### config.mk
export PLATFORM = asap7
export DESIGN_NAME = camera_capture_ctrl
export DESIGN_NICKNAME = d
export VERILOG_FILES = /design/src/rtl/camera_capture_ctrl.sv
export SDC_FILE = /design/constraint.sdc
export NUM_CORES = 1
export LEC_CHECK = 0
export BUFFER_PORTS_ARGS = -buffer_cell BUFx2_ASAP7_75t_R
export CORE_MARGIN = 1
export CORE_UTILIZATION = 45
export CORNER = BC
export CTS_CLUSTER_DIAMETER = 40
export DETAILED_ROUTE_END_ITERATION = 8
export GPL_TIMING_DRIVEN = 0
export PLACE_DENSITY = 0.68
export SLEW_MARGIN = 25
export SYNTH_ARGS = -nofsm -noshare
export SYNTH_HDL_FRONTEND = slang
export SYNTH_SLANG_ARGS = --single-unit
### constraint.sdc
# times in ps, capacitances in fF
create_clock -name pclk -period 400 [get_ports pclk]
set_input_delay 20 -clock pclk [delete_from_list [all_inputs] [get_ports pclk]]
set_output_delay 20 -clock pclk [all_outputs]
set_load 5 [all_outputs]
### src/rtl/camera_capture_ctrl.sv
// Frame-capture sequencer: arms on start, aligns to the vsync frame boundary and
// forwards buffered words to the write FIFO with byte addresses. Optional macro CAPTURE_IRQ_EN adds irq/irq_clr.
module camera_capture_ctrl #(
    parameter int BUFF_LENGTH        = 32,
    parameter int AXI4_ADDRESS_WIDTH = 32,
    parameter int WORD_CNT_WIDTH     = 20
) (
    input  logic                          pclk,
    input  logic                          rst_n,
    input  logic                          start,
    input  logic                          stop,
    input  logic                          continuous,
    input  logic [AXI4_ADDRESS_WIDTH-1:0] base_addr,
    input  logic [WORD_CNT_WIDTH-1:0]     frame_words,
    input  logic                          vsync,
    input  logic                          buff_done,
    input  logic [BUFF_LENGTH-1:0]        data_buffer,
    input  logic                          fifo_full,
`ifdef CAPTURE_IRQ_EN
    input  logic                          irq_clr,
    output logic                          irq,
`endif
    output logic                          fifo_wr_en,
    output logic [BUFF_LENGTH-1:0]        fifo_wdata,
    output logic [AXI4_ADDRESS_WIDTH-1:0] fifo_waddr,
    output logic                          busy,
    output logic                          frame_done,
    output logic [15:0]                   frame_cnt,
    output logic [WORD_CNT_WIDTH-1:0]     word_cnt,
    output logic                          overflow
);

    typedef enum logic [2:0] {
        S_IDLE,
        S_ARM,
        S_SYNC,
        S_CAPTURE,
        S_DONE
    } state_e;

    localparam logic [WORD_CNT_WIDTH-1:0] WC_ONE = 1;

    state_e                          state_q, state_d;
    logic                            cont_q, cont_d;
    logic [AXI4_ADDRESS_WIDTH-1:0]   base_q, base_d;
    logic [WORD_CNT_WIDTH-1:0]       idx_q, idx_d;
    logic [WORD_CNT_WIDTH-1:0]       word_cnt_q, word_cnt_d;
    logic                            overflow_q, overflow_d;
    logic                            wr_en_q, wr_en_d;
    logic [BUFF_LENGTH-1:0]          wdata_q, wdata_d;
    logic [AXI4_ADDRESS_WIDTH-1:0]   waddr_q, waddr_d;
    logic                            frame_done_q, frame_done_d;
    logic [15:0]                     frame_cnt_q, frame_cnt_d;
    logic                            limit_hit;
    logic                            accept;

    always_comb begin
        state_d      = state_q;
        cont_d       = cont_q;
        base_d       = base_q;
        idx_d        = idx_q;
        word_cnt_d   = word_cnt_q;
        overflow_d   = overflow_q;
        wr_en_d      = 1'b0;
        wdata_d      = wdata_q;
        waddr_d      = waddr_q;
        frame_done_d = 1'b0;
        frame_cnt_d  = frame_cnt_q;

        limit_hit = (frame_words != '0) && (idx_q == frame_words);
        accept    = (state_q == S_CAPTURE) && buff_done && !stop && !limit_hit;

        // A dropped word still consumes its address slot so the frame layout stays intact.
        if (accept) begin
            idx_d = idx_q + WC_ONE;
            if (!fifo_full) begin
                wr_en_d    = 1'b1;
                wdata_d    = data_buffer;
                waddr_d    = base_q + (AXI4_ADDRESS_WIDTH'(idx_q) << 2);
                word_cnt_d = word_cnt_q + WC_ONE;
            end else begin
                overflow_d = 1'b1;
            end
        end

        case (state_q)
            S_IDLE: begin
                if (start && !stop) begin
                    state_d    = S_ARM;
                    cont_d     = continuous;
                    overflow_d = 1'b0;
                end
            end
            S_ARM: begin
                if (vsync) state_d = S_SYNC;
            end
            S_SYNC: begin
                if (!vsync) begin
                    state_d    = S_CAPTURE;
                    base_d     = base_addr;
                    idx_d      = '0;
                    word_cnt_d = '0;
                end
            end
            S_CAPTURE: begin
                if (vsync) state_d = S_DONE;
            end
            S_DONE: begin
                frame_done_d = 1'b1;
                frame_cnt_d  = frame_cnt_q + 16'd1;
                state_d      = cont_q ? S_SYNC : S_IDLE;
            end
            default: state_d = S_IDLE;
        endcase

        if (stop) begin
            state_d      = S_IDLE;
            frame_done_d = 1'b0;
            frame_cnt_d  = frame_cnt_q;
        end
    end

    always_ff @(posedge pclk or negedge rst_n) begin
        if (!rst_n) begin
            state_q      <= S_IDLE;
            cont_q       <= 1'b0;
            base_q       <= '0;
            idx_q        <= '0;
            word_cnt_q   <= '0;
            overflow_q   <= 1'b0;
            wr_en_q      <= 1'b0;
            wdata_q      <= '0;
            waddr_q      <= '0;
            frame_done_q <= 1'b0;
            frame_cnt_q  <= '0;
        end else begin
            state_q      <= state_d;
            cont_q       <= cont_d;
            base_q       <= base_d;
            idx_q        <= idx_d;
            word_cnt_q   <= word_cnt_d;
            overflow_q   <= overflow_d;
            wr_en_q      <= wr_en_d;
            wdata_q      <= wdata_d;
            waddr_q      <= waddr_d;
            frame_done_q <= frame_done_d;
            frame_cnt_q  <= frame_cnt_d;
        end
    end

`ifdef CAPTURE_IRQ_EN
    logic irq_q, irq_d;
    logic ovf_prev_q, ovf_prev_d;

    // Set has priority over a same-cycle clear so no event is lost.
    always_comb begin
        ovf_prev_d = overflow_q;
        irq_d      = irq_q;
        if (irq_clr) irq_d = 1'b0;
        if (frame_done_q || (overflow_q && !ovf_prev_q)) irq_d = 1'b1;
    end

    always_ff @(posedge pclk or negedge rst_n) begin
        if (!rst_n) begin
            irq_q      <= 1'b0;
            ovf_prev_q <= 1'b0;
        end else begin
            irq_q      <= irq_d;
            ovf_prev_q <= ovf_prev_d;
        end
    end

    assign irq = irq_q;
`endif

    assign fifo_wr_en = wr_en_q;
    assign fifo_wdata = wdata_q;
    assign fifo_waddr = waddr_q;
    assign busy       = (state_q != S_IDLE);
    assign frame_done = frame_done_q;
    assign frame_cnt  = frame_cnt_q;
    assign word_cnt   = word_cnt_q;
    assign overflow   = overflow_q;

endmodule

==> reports/metrics.cfg, run 1 <==
[route]
wirelength_um=3068
route.vias.total=10420
firstDrtPassIters=4
drcViolationCount=0
antenna_left=0
vias_per_cell=6.432
wl_per_cell_um=1.894
initialDrtViolationCount=237

[grt]
grt_overflow=0
grt_max_degree=65
grt_usage_pct=10.13
grt_first_pass_wirelength_um=4783
grt_pass1_vias=9695

[power]
intPower_mw=1.487
clkPwrFrac_pct=23.8
peakVddDrop_mv=5.827
netSwitchingFraction_pct=36.22
sequentialPowerShare_pct=31.6
p_leak_nw=98.50
p_switching_uw=844.5
cellPowerDensity_nw_per_um2=13170
combPwrFrac_pct=44.5

[critical_path]
path_max_fanout=10
cp.arrival_ps=389
cp-end-kind=register
worstPathRequired_ps=458
crit_path_start_kind=register
crit_type=register to register

[die]
initial_core_util_pct=45.63
dieHeight_um=19.21
dieWidth_um=19.21
ioPinCount=196
row_count=63
core_um2=292.1
design.die.area_um2=369.0

[clocking]
clk_latency_ps=65
htree_levels=4
cts_root_buf=BUFx4
clockBufferDepth=2
numCtsBuffers=17
cts_tree=built
cts.clk_slew.worst_paths_ps=14
clock-sinks=159
postCtsSetupBuffers=0

[synthesis]
netlist_area_um2=133.3
synthArstFlopShare_pct=100.0
syn_inst=932
yosys_register_bits=159
ys.warnings.count=1
synth_cell_type_count=34
synth_ff_type=DFFASRHQNx1
avgSynthCellArea_um2=0.1430
yosysSeqAreaShare_pct=45.22

[timing]
fmax_ghz=3.024
rsz0062_at_grt=false
slew_violations=0
finalClockSkew_ps=5.576
setup_viol=0
tightest_slew_ps=122.9
hold_violations=0
slew_headroom_pct=61.60
period_needed_ps=330.7
period_share_pct=82.68
setup_tns_ps=0

[final_layout]
finalNonFillerCells=1620
diodes=0
multi_input_area_um2=63.70
nets=1574
nFillCells=1603
seq_area_um2=60.27
drive_gt1_share_pct=48.93
areaGrowthSynthToFinish_pct=32.85

[placed_design]
port_buffers=195
dp.cells=1413
place_hpwl_um=2260
globalplace.congestion=0.5407

[run_status]
status=finished, final reports clean

[hold_path]
min_path_type=primary input to register

[job]
maxCapViolCount=0

[per-layer routing]
| layer | wire length, µm | global-route usage, % | vias up |
|---|---|---|---|
| M7 | 0 | 0 | - |
| M6 | 0 | 0 | 0 |
| M5 | 77 | 2.088 | 2 |
| M4 | 334 | 2.893 | 103 |
| M3 | 1463 | 20.25 | 639 |
| M2 | 1191 | 24.42 | 5696 |
| M1 | - | - | 3980 |
[final timing paths]
path / startpoint / end / slack [ps] / cells after the start
max: idx_q[16] / fifo_waddr[11] / 69 / 11
min reg2reg: frame_cnt[15] / frame_cnt[15] / 46 / 2
min in group asynchronous: rst_n / fifo_waddr[30] / 4 / 5
min: base_addr[27] / base_q[27] / 3 / 6
max reg2reg: idx_q[16] / fifo_waddr[11] / 69 / 11
max in group asynchronous: rst_n / fifo_wdata[15] / 338 / 5
[synth_stat cells, types with 31 or more instances]
| cell | number | area [µm²] |
|---|---|---|
| XOR2x2 | 43 | 6.896 |
| NAND2x1 | 54 | 4.724 |
| OR3x1 | 55 | 4.811 |
| BUFx2 | 50 | 3.645 |
| DFFASRHQNx1 | 159 | 60.27 |
| INVx1 | 116 | 5.074 |
| AND2x2 | 67 | 5.861 |
| AO21x1 | 73 | 6.386 |
| OA21x2 | 47 | 4.797 |
| AND3x1 | 31 | 2.712 |
| NOR2x1 | 37 | 3.237 |
| XNOR2x2 | 50 | 8.019 |
| OR4x1 | 31 | 3.164 |
[what timing repair did]
item / CTS / global route
endpoints found under the setup margin: 0 / 0
gates resized for setup: 0 / 0
hold endpoints to repair: 114 / 1
hold buffers: 174 / 1
[worst max-delay path: stages (launching register included)]
cell and delay (ps):
DFFASRHQNx1 39, BUFx2 25, XOR2x2 30, AND4x1 21, AND5x1 30, AND4x1 34
OR3x1 17, BUFx3 18, INVx2 17, BUFx2 30, BUFx2 29, OA21x2 23
[power by group through the flow]
stage / registers (mW) / logic, mW / clock network [mW]
3_3_place_gp: 0.750 / 0.945 / 0
4_1_cts: 0.738 / 1.04 / 0.562
2_1_floorplan: 0.731 / 0.805 / 0
5_1_grt: 0.745 / 1.08 / 0.580
3_5_place_dp: 0.748 / 0.952 / 0
6_report: 0.738 / 1.04 / 0.556
[cell type report]
class,instances,area share (%)
Timing Repair Buffer,372,15.62
Clock buffer,20,2.231
Clock inverter,12,0.8975
Inverter,117,2.898
Tie cell,159,3.928
Sequential cell,159,34.04
Buffer,55,2.338
Tap cell,126,2.075
Multi-Input combinational cell,600,35.97
[registers in the layout (all words and copies together) (netlist names)]
register and flops:
base_q 32, cont_q 1, fifo_waddr 32, fifo_wdata 32, fifo_wr_en 1, frame_cnt 16, frame_done 1, idx_q 20
overflow 1, state_q 3, word_cnt 20
[cell families after synthesis]
logic type                 count (synthesis)  share of synthesized area [%]
DFF                                      159                          45.22
other                                      1                        0.03282
adders and majority gates                 16                          1.630
AOI/OAI and AO/OA                        169                          13.01
and+or+nand+nor                          321                          21.83
buffers and inverters                    172                          6.957
xor gates and xnor gates                  94                          11.32
[metrics by stage]
stage | hold WS (ps) | util, % | area, µm² | total power, mW | setup WS, ps
after CTS | 0.9637 | 60.60 | 177.0 | 2.338 | 73.93
after global placement | 34.30 | 54.12 | 158.1 | 1.694 | 78.49
final | 2.704 | 60.62 | 177.1 | 2.332 | 69.29
after global routing | 0.2925 | 60.62 | 177.1 | 2.405 | 63.27
after floorplan | 3.097 | - | 140.2 | 1.536 | 101.8
after detailed placement | 28.79 | 54.36 | 158.8 | 1.701 | 77.98
[placed cells by master (no fill, tap or decap), drive strengths merged, types with 10 or more instances in the layout]
cell type / synthesis / layout
OR3: 55 / 55
OAI21: 21 / 21
OA211: 13 / 13
NOR2: 37 / 37
AND3: 31 / 31
OR4: 31 / 31
MAJ: 15 / 15
XOR2: 43 / 43
DFFASRHQN: 159 / 159
TIEHI: 1 / 159
OR5: 10 / 10
AND2: 67 / 67
XNOR2: 51 / 51
OR2: 26 / 26
NAND2: 55 / 55
INV: 117 / 127
OA21: 47 / 47
BUF: 55 / 447
AO21: 73 / 73
No activity file was read; power rests on OpenSTA's default activity.
==> run 2, diff against run 1 <==
==> constraint.sdc (replaced) <==
# times in ps, capacitances in fF
create_clock -name pclk -period 312 [get_ports pclk]
set_input_delay 15.6 -clock pclk [delete_from_list [all_inputs] [get_ports pclk]]
set_output_delay 15.6 -clock pclk [all_outputs]
set_load 5 [all_outputs]
==> run 2 against run 1 <==
Cell count grew 4.1%. Sequential share of layout area shrank 0.98 points. First-iteration DRC count grew 9.3%. Core utilization grew 1.8 points. Critical path depth shrank 1. Via count grew 4.0%. The run now ends with negative hold slack unresolved. Register-to-register slack lost 66 ps. Clock-buffer cell count is the same. Worst setup slack lost 66 ps.
==> reports/metrics.cfg, run 2 (synthesized netlist as in run 1, its figures left out) <==
[clocking]
clk_latency_ps=65
numCtsBuffers=17
cts_root_buf=BUFx4
cts_tree=built
htree_levels=4
clock-sinks=159
clockBufferDepth=2
cts.clk_slew.worst_paths_ps=16

[route]
drcViolationCount=0
antenna_left=0
firstDrtPassIters=4
route.vias.total=10835
vias_per_cell=6.426
wl_m2_um=1184
m4RoutedLength_um=382
wl_m3_um=1554
wirelength_um=3202
wl_per_cell_um=1.899
initialDrtViolationCount=259

[critical_path]
reg2reg_from=state_q[0]
path_max_fanout=9
worstSetupEndpoint=frame_cnt[14]
cp-end-kind=register
crit_path_start_kind=register
crit_type=register to register
worstPathRequired_ps=361
reg2reg_setup_slack_ps=3
cp.arrival_ps=358
rr_worst_depth=10
r2r-end=frame_cnt[14]
worstSetupStartpoint=state_q[0]

[timing]
hold_violations=1
worst_hold_slack_ps=-0.1286
period_needed_ps=308.6
fin_ws_ps=3.435
finalClockSkew_ps=5.502
slew_headroom_pct=61.85
tightest_slew_ps=122.1
setup_viol=0
slew_violations=0
fmax_ghz=3.241
period_share_pct=98.90

[grt]
grt_usage_pct=10.57
grt_max_degree=65
grt_pass1_vias=10074
grt_first_pass_wirelength_um=4985
grt_overflow=0

[power]
p_leak_nw=103.1
cellPowerDensity_nw_per_um2=16510
peakVddDrop_mv=7.438

[hold_path]
min_path_type=primary input to async pin

[die]
dieHeight_um=19.21
dieWidth_um=19.21
initial_core_util_pct=45.63
ioPinCount=196
row_count=63
design.die.area_um2=369.0
core_um2=292.1

[final_layout]
nFillCells=1541
diodes=0
final_common_cell=BUFx2
seq_area_um2=60.27
drive_gt1_share_pct=51.28
multi_input_area_um2=63.74
final_util_pct=62.41
areaGrowthSynthToFinish_pct=36.78
nets=1640
layout_common_cells=468 x BUFx2, 159 x DFFASRHQNx1, 159 x TIEHIx1

[run_status]
status=finished, violations left
violations=negative hold slack

[placed_design]
port_buffers=195
globalplace.congestion=0.5407
place_hpwl_um=2260
place_ws_ps=-10.02

[job]
maxCapViolCount=0

run 2: changes by cell type in the layout (fill, tap and decap cells not counted), sizes merged:
cell  change
BUF      +66
run 2: area by class of cell:
type / instances / area share [%]
well taps: 126 / 2.015
repair buffers: 438 / 17.87
tie cells: 159 / 3.815
flip-flops and latches: 159 / 33.06
inverters: 117 / 2.823
multi-input cells: 600 / 34.96
plain buffers: 55 / 2.415
clock buffers: 20 / 2.167
clock inverters: 12 / 0.8717
run 2: worst min-delay path by stage:
stage	from	endpoint	slack [ps]	cells past startpoint
after floorplan	rst_n	base_q[0]	-1	0
after global placement	base_addr[27]	base_q[27]	30	3
after detailed placement	rst_n	base_q[22]	24	1
after CTS	base_addr[0]	base_q[0]	0.0008	5
after global routing	base_addr[25]	base_q[25]	0.05	5
final	rst_n	fifo_waddr[30]	-0.1	5
run 2: critical path, stage by stage (launching register included):
cell and delay, ps:
DFFASRHQNx1 43, BUFx6f 18, NAND2x2 8, OR5x1 41
OR3x2 31, OR3x2 30, OR5x1 45, OR4x1 36
BUFx3 17, OAI21x1 8, AND2x2 15
run 2: stage by stage:
stage	hold slack [ps]	power [mW]	cell area, µm²	instances	TNS, ps
detailed placement	24.39	2.181	158.8	1413	-91.39
global route	0.04685	3.102	182.3	1686	-2.338
floorplan	-1.304	1.969	140.2	1090	0
finish	-0.1286	3.011	182.3	1686	0
global placement	29.90	2.172	158.1	1411	-74.57
CTS	0.0008188	3.013	181.5	1679	0
run 2: repair_timing:
item,CTS,global route
hold buffers,234,0
hold endpoints to repair,140,0
gates resized for setup,9,9
pin swaps,1,4
setup endpoints to repair,29,60
setup buffers,0,7
run 2: per-layer routing:
layer / vias to the layer above / track usage [%] / part of all wire, %
M1: 4112 / - / -
M3: 726 / 21.59 / 49
M5: 0 / 2.110 / 2.5
M4: 108 / 3.470 / 12
M2: 5889 / 24.57 / 37
M7: - / 0 / 0
M6: 0 / 0 / 0
run 2: power breakdown:
| group | leakage (nW) | switching, mW | internal [mW] |
|---|---|---|---|
| clock | 4.66 | 0.332 | 0.380 |
| sequential | 17.6 | 0.150 | 0.796 |
| combinational | 80.9 | 0.608 | 0.743 |
| total | 103 | 1.09 | 1.92 |
==> run 3, diff against run 2 <==
--- a/config.mk
+++ b/config.mk
@@ -6,9 +6,9 @@
 export NUM_CORES = 1
 export LEC_CHECK = 0
 export BUFFER_PORTS_ARGS = -buffer_cell BUFx2_ASAP7_75t_R
-export CORE_MARGIN = 1
 export CORE_UTILIZATION = 45
 export CORNER = BC
+export CTS_BUF_LIST = BUFx2_ASAP7_75t_R
 export CTS_CLUSTER_DIAMETER = 40
 export DETAILED_ROUTE_END_ITERATION = 8
 export GPL_TIMING_DRIVEN = 0
==> constraint.sdc (replaced) <==
# times in ps, capacitances in fF
create_clock -name pclk -period 290 [get_ports pclk]
set_input_delay 14.5 -clock pclk [delete_from_list [all_inputs] [get_ports pclk]]
set_output_delay 14.5 -clock pclk [all_outputs]
set_load 5 [all_outputs]
==> run 3 against run 2 <==
The flow now finishes without violations. Combinational power up 15%. Via count up 0.91%. Total power down 0.11%. Global-route usage about the same. Cell count up 2.8%. Final area up 1.6%. First-iteration DRC count down 20%. Core utilization up 1.0 points. Clock power down 37%. Wire length up 1.3%. Die area unchanged. Sequential power up 7%. Critical path type unchanged.
==> reports/metrics.cfg, run 3 (synthesized netlist as in run 1, its figures left out) <==
[clocking]
clock-sinks=159
clockBufferDepth=2
cts_tree=built
numCtsBuffers=17
cts.clk_slew.worst_paths_ps=36
cts_root_buf=BUFx2
clk_latency_ps=64
htree_levels=4

[timing]
slew_violations=0
setup_viol=0
period_share_pct=98.58
fmax_ghz=3.498
finalClockSkew_ps=7.392
rsz0062_at_grt=true
slew_headroom_pct=50.40
period_needed_ps=285.9
hold_violations=0
fin_ws_ps=4.129
tightest_slew_ps=158.7
setup_tns_ps=0

[route]
firstDrtPassIters=4
wirelength_um=3245
route.vias.total=10934
antenna_left=0
wl_per_cell_um=1.871
initialDrtViolationCount=206
drcViolationCount=0
vias_per_cell=6.306

[placed_design]
port_buffers=195
placed_area_um2=158.8
globalplace.congestion=0.5517
place_hpwl_um=2225
place_ws_ps=-32.38

[grt]
grt_max_degree=67
grt_first_pass_wirelength_um=4960
grt_pass1_vias=9919
grt_usage_pct=10.54
grt_overflow=0

[power]
intPower_mw=1.834
combPwrFrac_pct=51.5
netSwitchingFraction_pct=39.03
p_leak_nw=107.8
clkPwrFrac_pct=15.0
sequentialPowerShare_pct=33.6
cellPowerDensity_nw_per_um2=16230
p_switching_mw=1.174
peakVddDrop_mv=7.384

[final_layout]
seq_area_um2=60.27
areaGrowthSynthToFinish_pct=39.03
stdcell_area_um2=185.3
drive_gt1_share_pct=53.11
multi_input_area_um2=64.09
final_common_cell=BUFx2
nFillCells=1556
nets=1688
diodes=0
layout_common_cells=484 x BUFx2, 159 x DFFASRHQNx1, 159 x TIEHIx1

[critical_path]
path_max_fanout=5
crit_path_start_kind=register
cp-end-kind=register
crit_type=register to register
worstPathRequired_ps=348
cp.arrival_ps=344

[die]
row_count=63
dieWidth_um=19.21
dieHeight_um=19.21
initial_core_util_pct=45.63
ioPinCount=196
core_um2=292.1
design.die.area_um2=369.0

[hold_path]
min_path_type=primary input to register

[run_status]
status=finished, final reports clean

[job]
maxCapViolCount=0

==> run 3: final timing paths <==
path	depth (start not counted)	start	slack [ps]	end
setup / recovery	9	idx_q[5]	4	fifo_waddr[27]
hold / removal	6	data_buffer[25]	6	fifo_wdata[25]
min in group asynchronous	5	rst_n	9	base_q[23]
max in group asynchronous	6	rst_n	177	state_q[1]
setup reg to reg	9	idx_q[5]	4	fifo_waddr[27]
hold reg to reg	2	frame_cnt[15]	42	frame_cnt[15]
==> run 3: area by class of cell <==
class                           instances  area share [%]
Tie cell                              159           3.753
Sequential cell                       159           32.53
Tap cell                              126           1.983
Timing Repair inverter                  1         0.04721
Clock inverter                         15          0.8419
Inverter                              117           2.817
Multi-Input combinational cell        600           34.59
Buffer                                 55           3.045
Timing Repair Buffer                  485           19.73
Clock buffer                           17          0.6688
==> run 3: critical path, cell delays in order (launching register included) <==
cell         delay, ps
DFFASRHQNx1         47
BUFx6f              15
XNOR2x2             29
OR4x1               25
OA211x2             33
OA211x2             27
OA31x2              20
OA22x2              26
OR4x1               27
OA211x2             27
==> run 3: timing repair <==
| action | in CTS | in global routing |
|---|---|---|
| gates cloned | 1 | 1 |
| setup buffers | 11 | 32 |
| pin swaps | 6 | 27 |
| gates resized for setup | 43 | 20 |
| hold buffers | 243 | 1 |
| hold endpoints to repair | 236 | 1 |
| setup endpoints to repair | 78 | 76 |
==> run 3: layer usage <==
metal | wire, µm | up-vias | global-route usage (%) | part of all wire (%)
M7 | 0 | - | 0 | 0
M4 | 359 | 106 | 3.054 | 11
M2 | 1226 | 5928 | 24.76 | 38
M1 | - | 4208 | - | -
M3 | 1573 | 692 | 21.46 | 48
M5 | 85 | 0 | 2.266 | 2.6
M6 | 0 | 0 | 0 | 0
==> run 3: per-stage QoR <==
step | std cells | utilization (%) | hold WS (ps) | total power, mW
finish | 1734 | 63.44 | 6.486 | 3.008
global route | 1734 | 63.44 | 0.2922 | 3.109
CTS | 1700 | 62.10 | 0.8247 | 2.942
detailed placement | 1413 | 54.36 | 19.79 | 2.344
global placement | 1411 | 54.12 | 28.79 | 2.337
floorplan | 1090 | - | -2.404 | 2.119
==> run 3: power by group through the flow <==
stage | clock network, mW | logic [mW] | registers, mW
2_1_floorplan | 0 | 1.11 | 1.01
3_3_place_gp | 0 | 1.30 | 1.03
3_5_place_dp | 0 | 1.31 | 1.03
4_1_cts | 0.459 | 1.47 | 1.01
5_1_grt | 0.483 | 1.60 | 1.02
6_report | 0.450 | 1.55 | 1.01
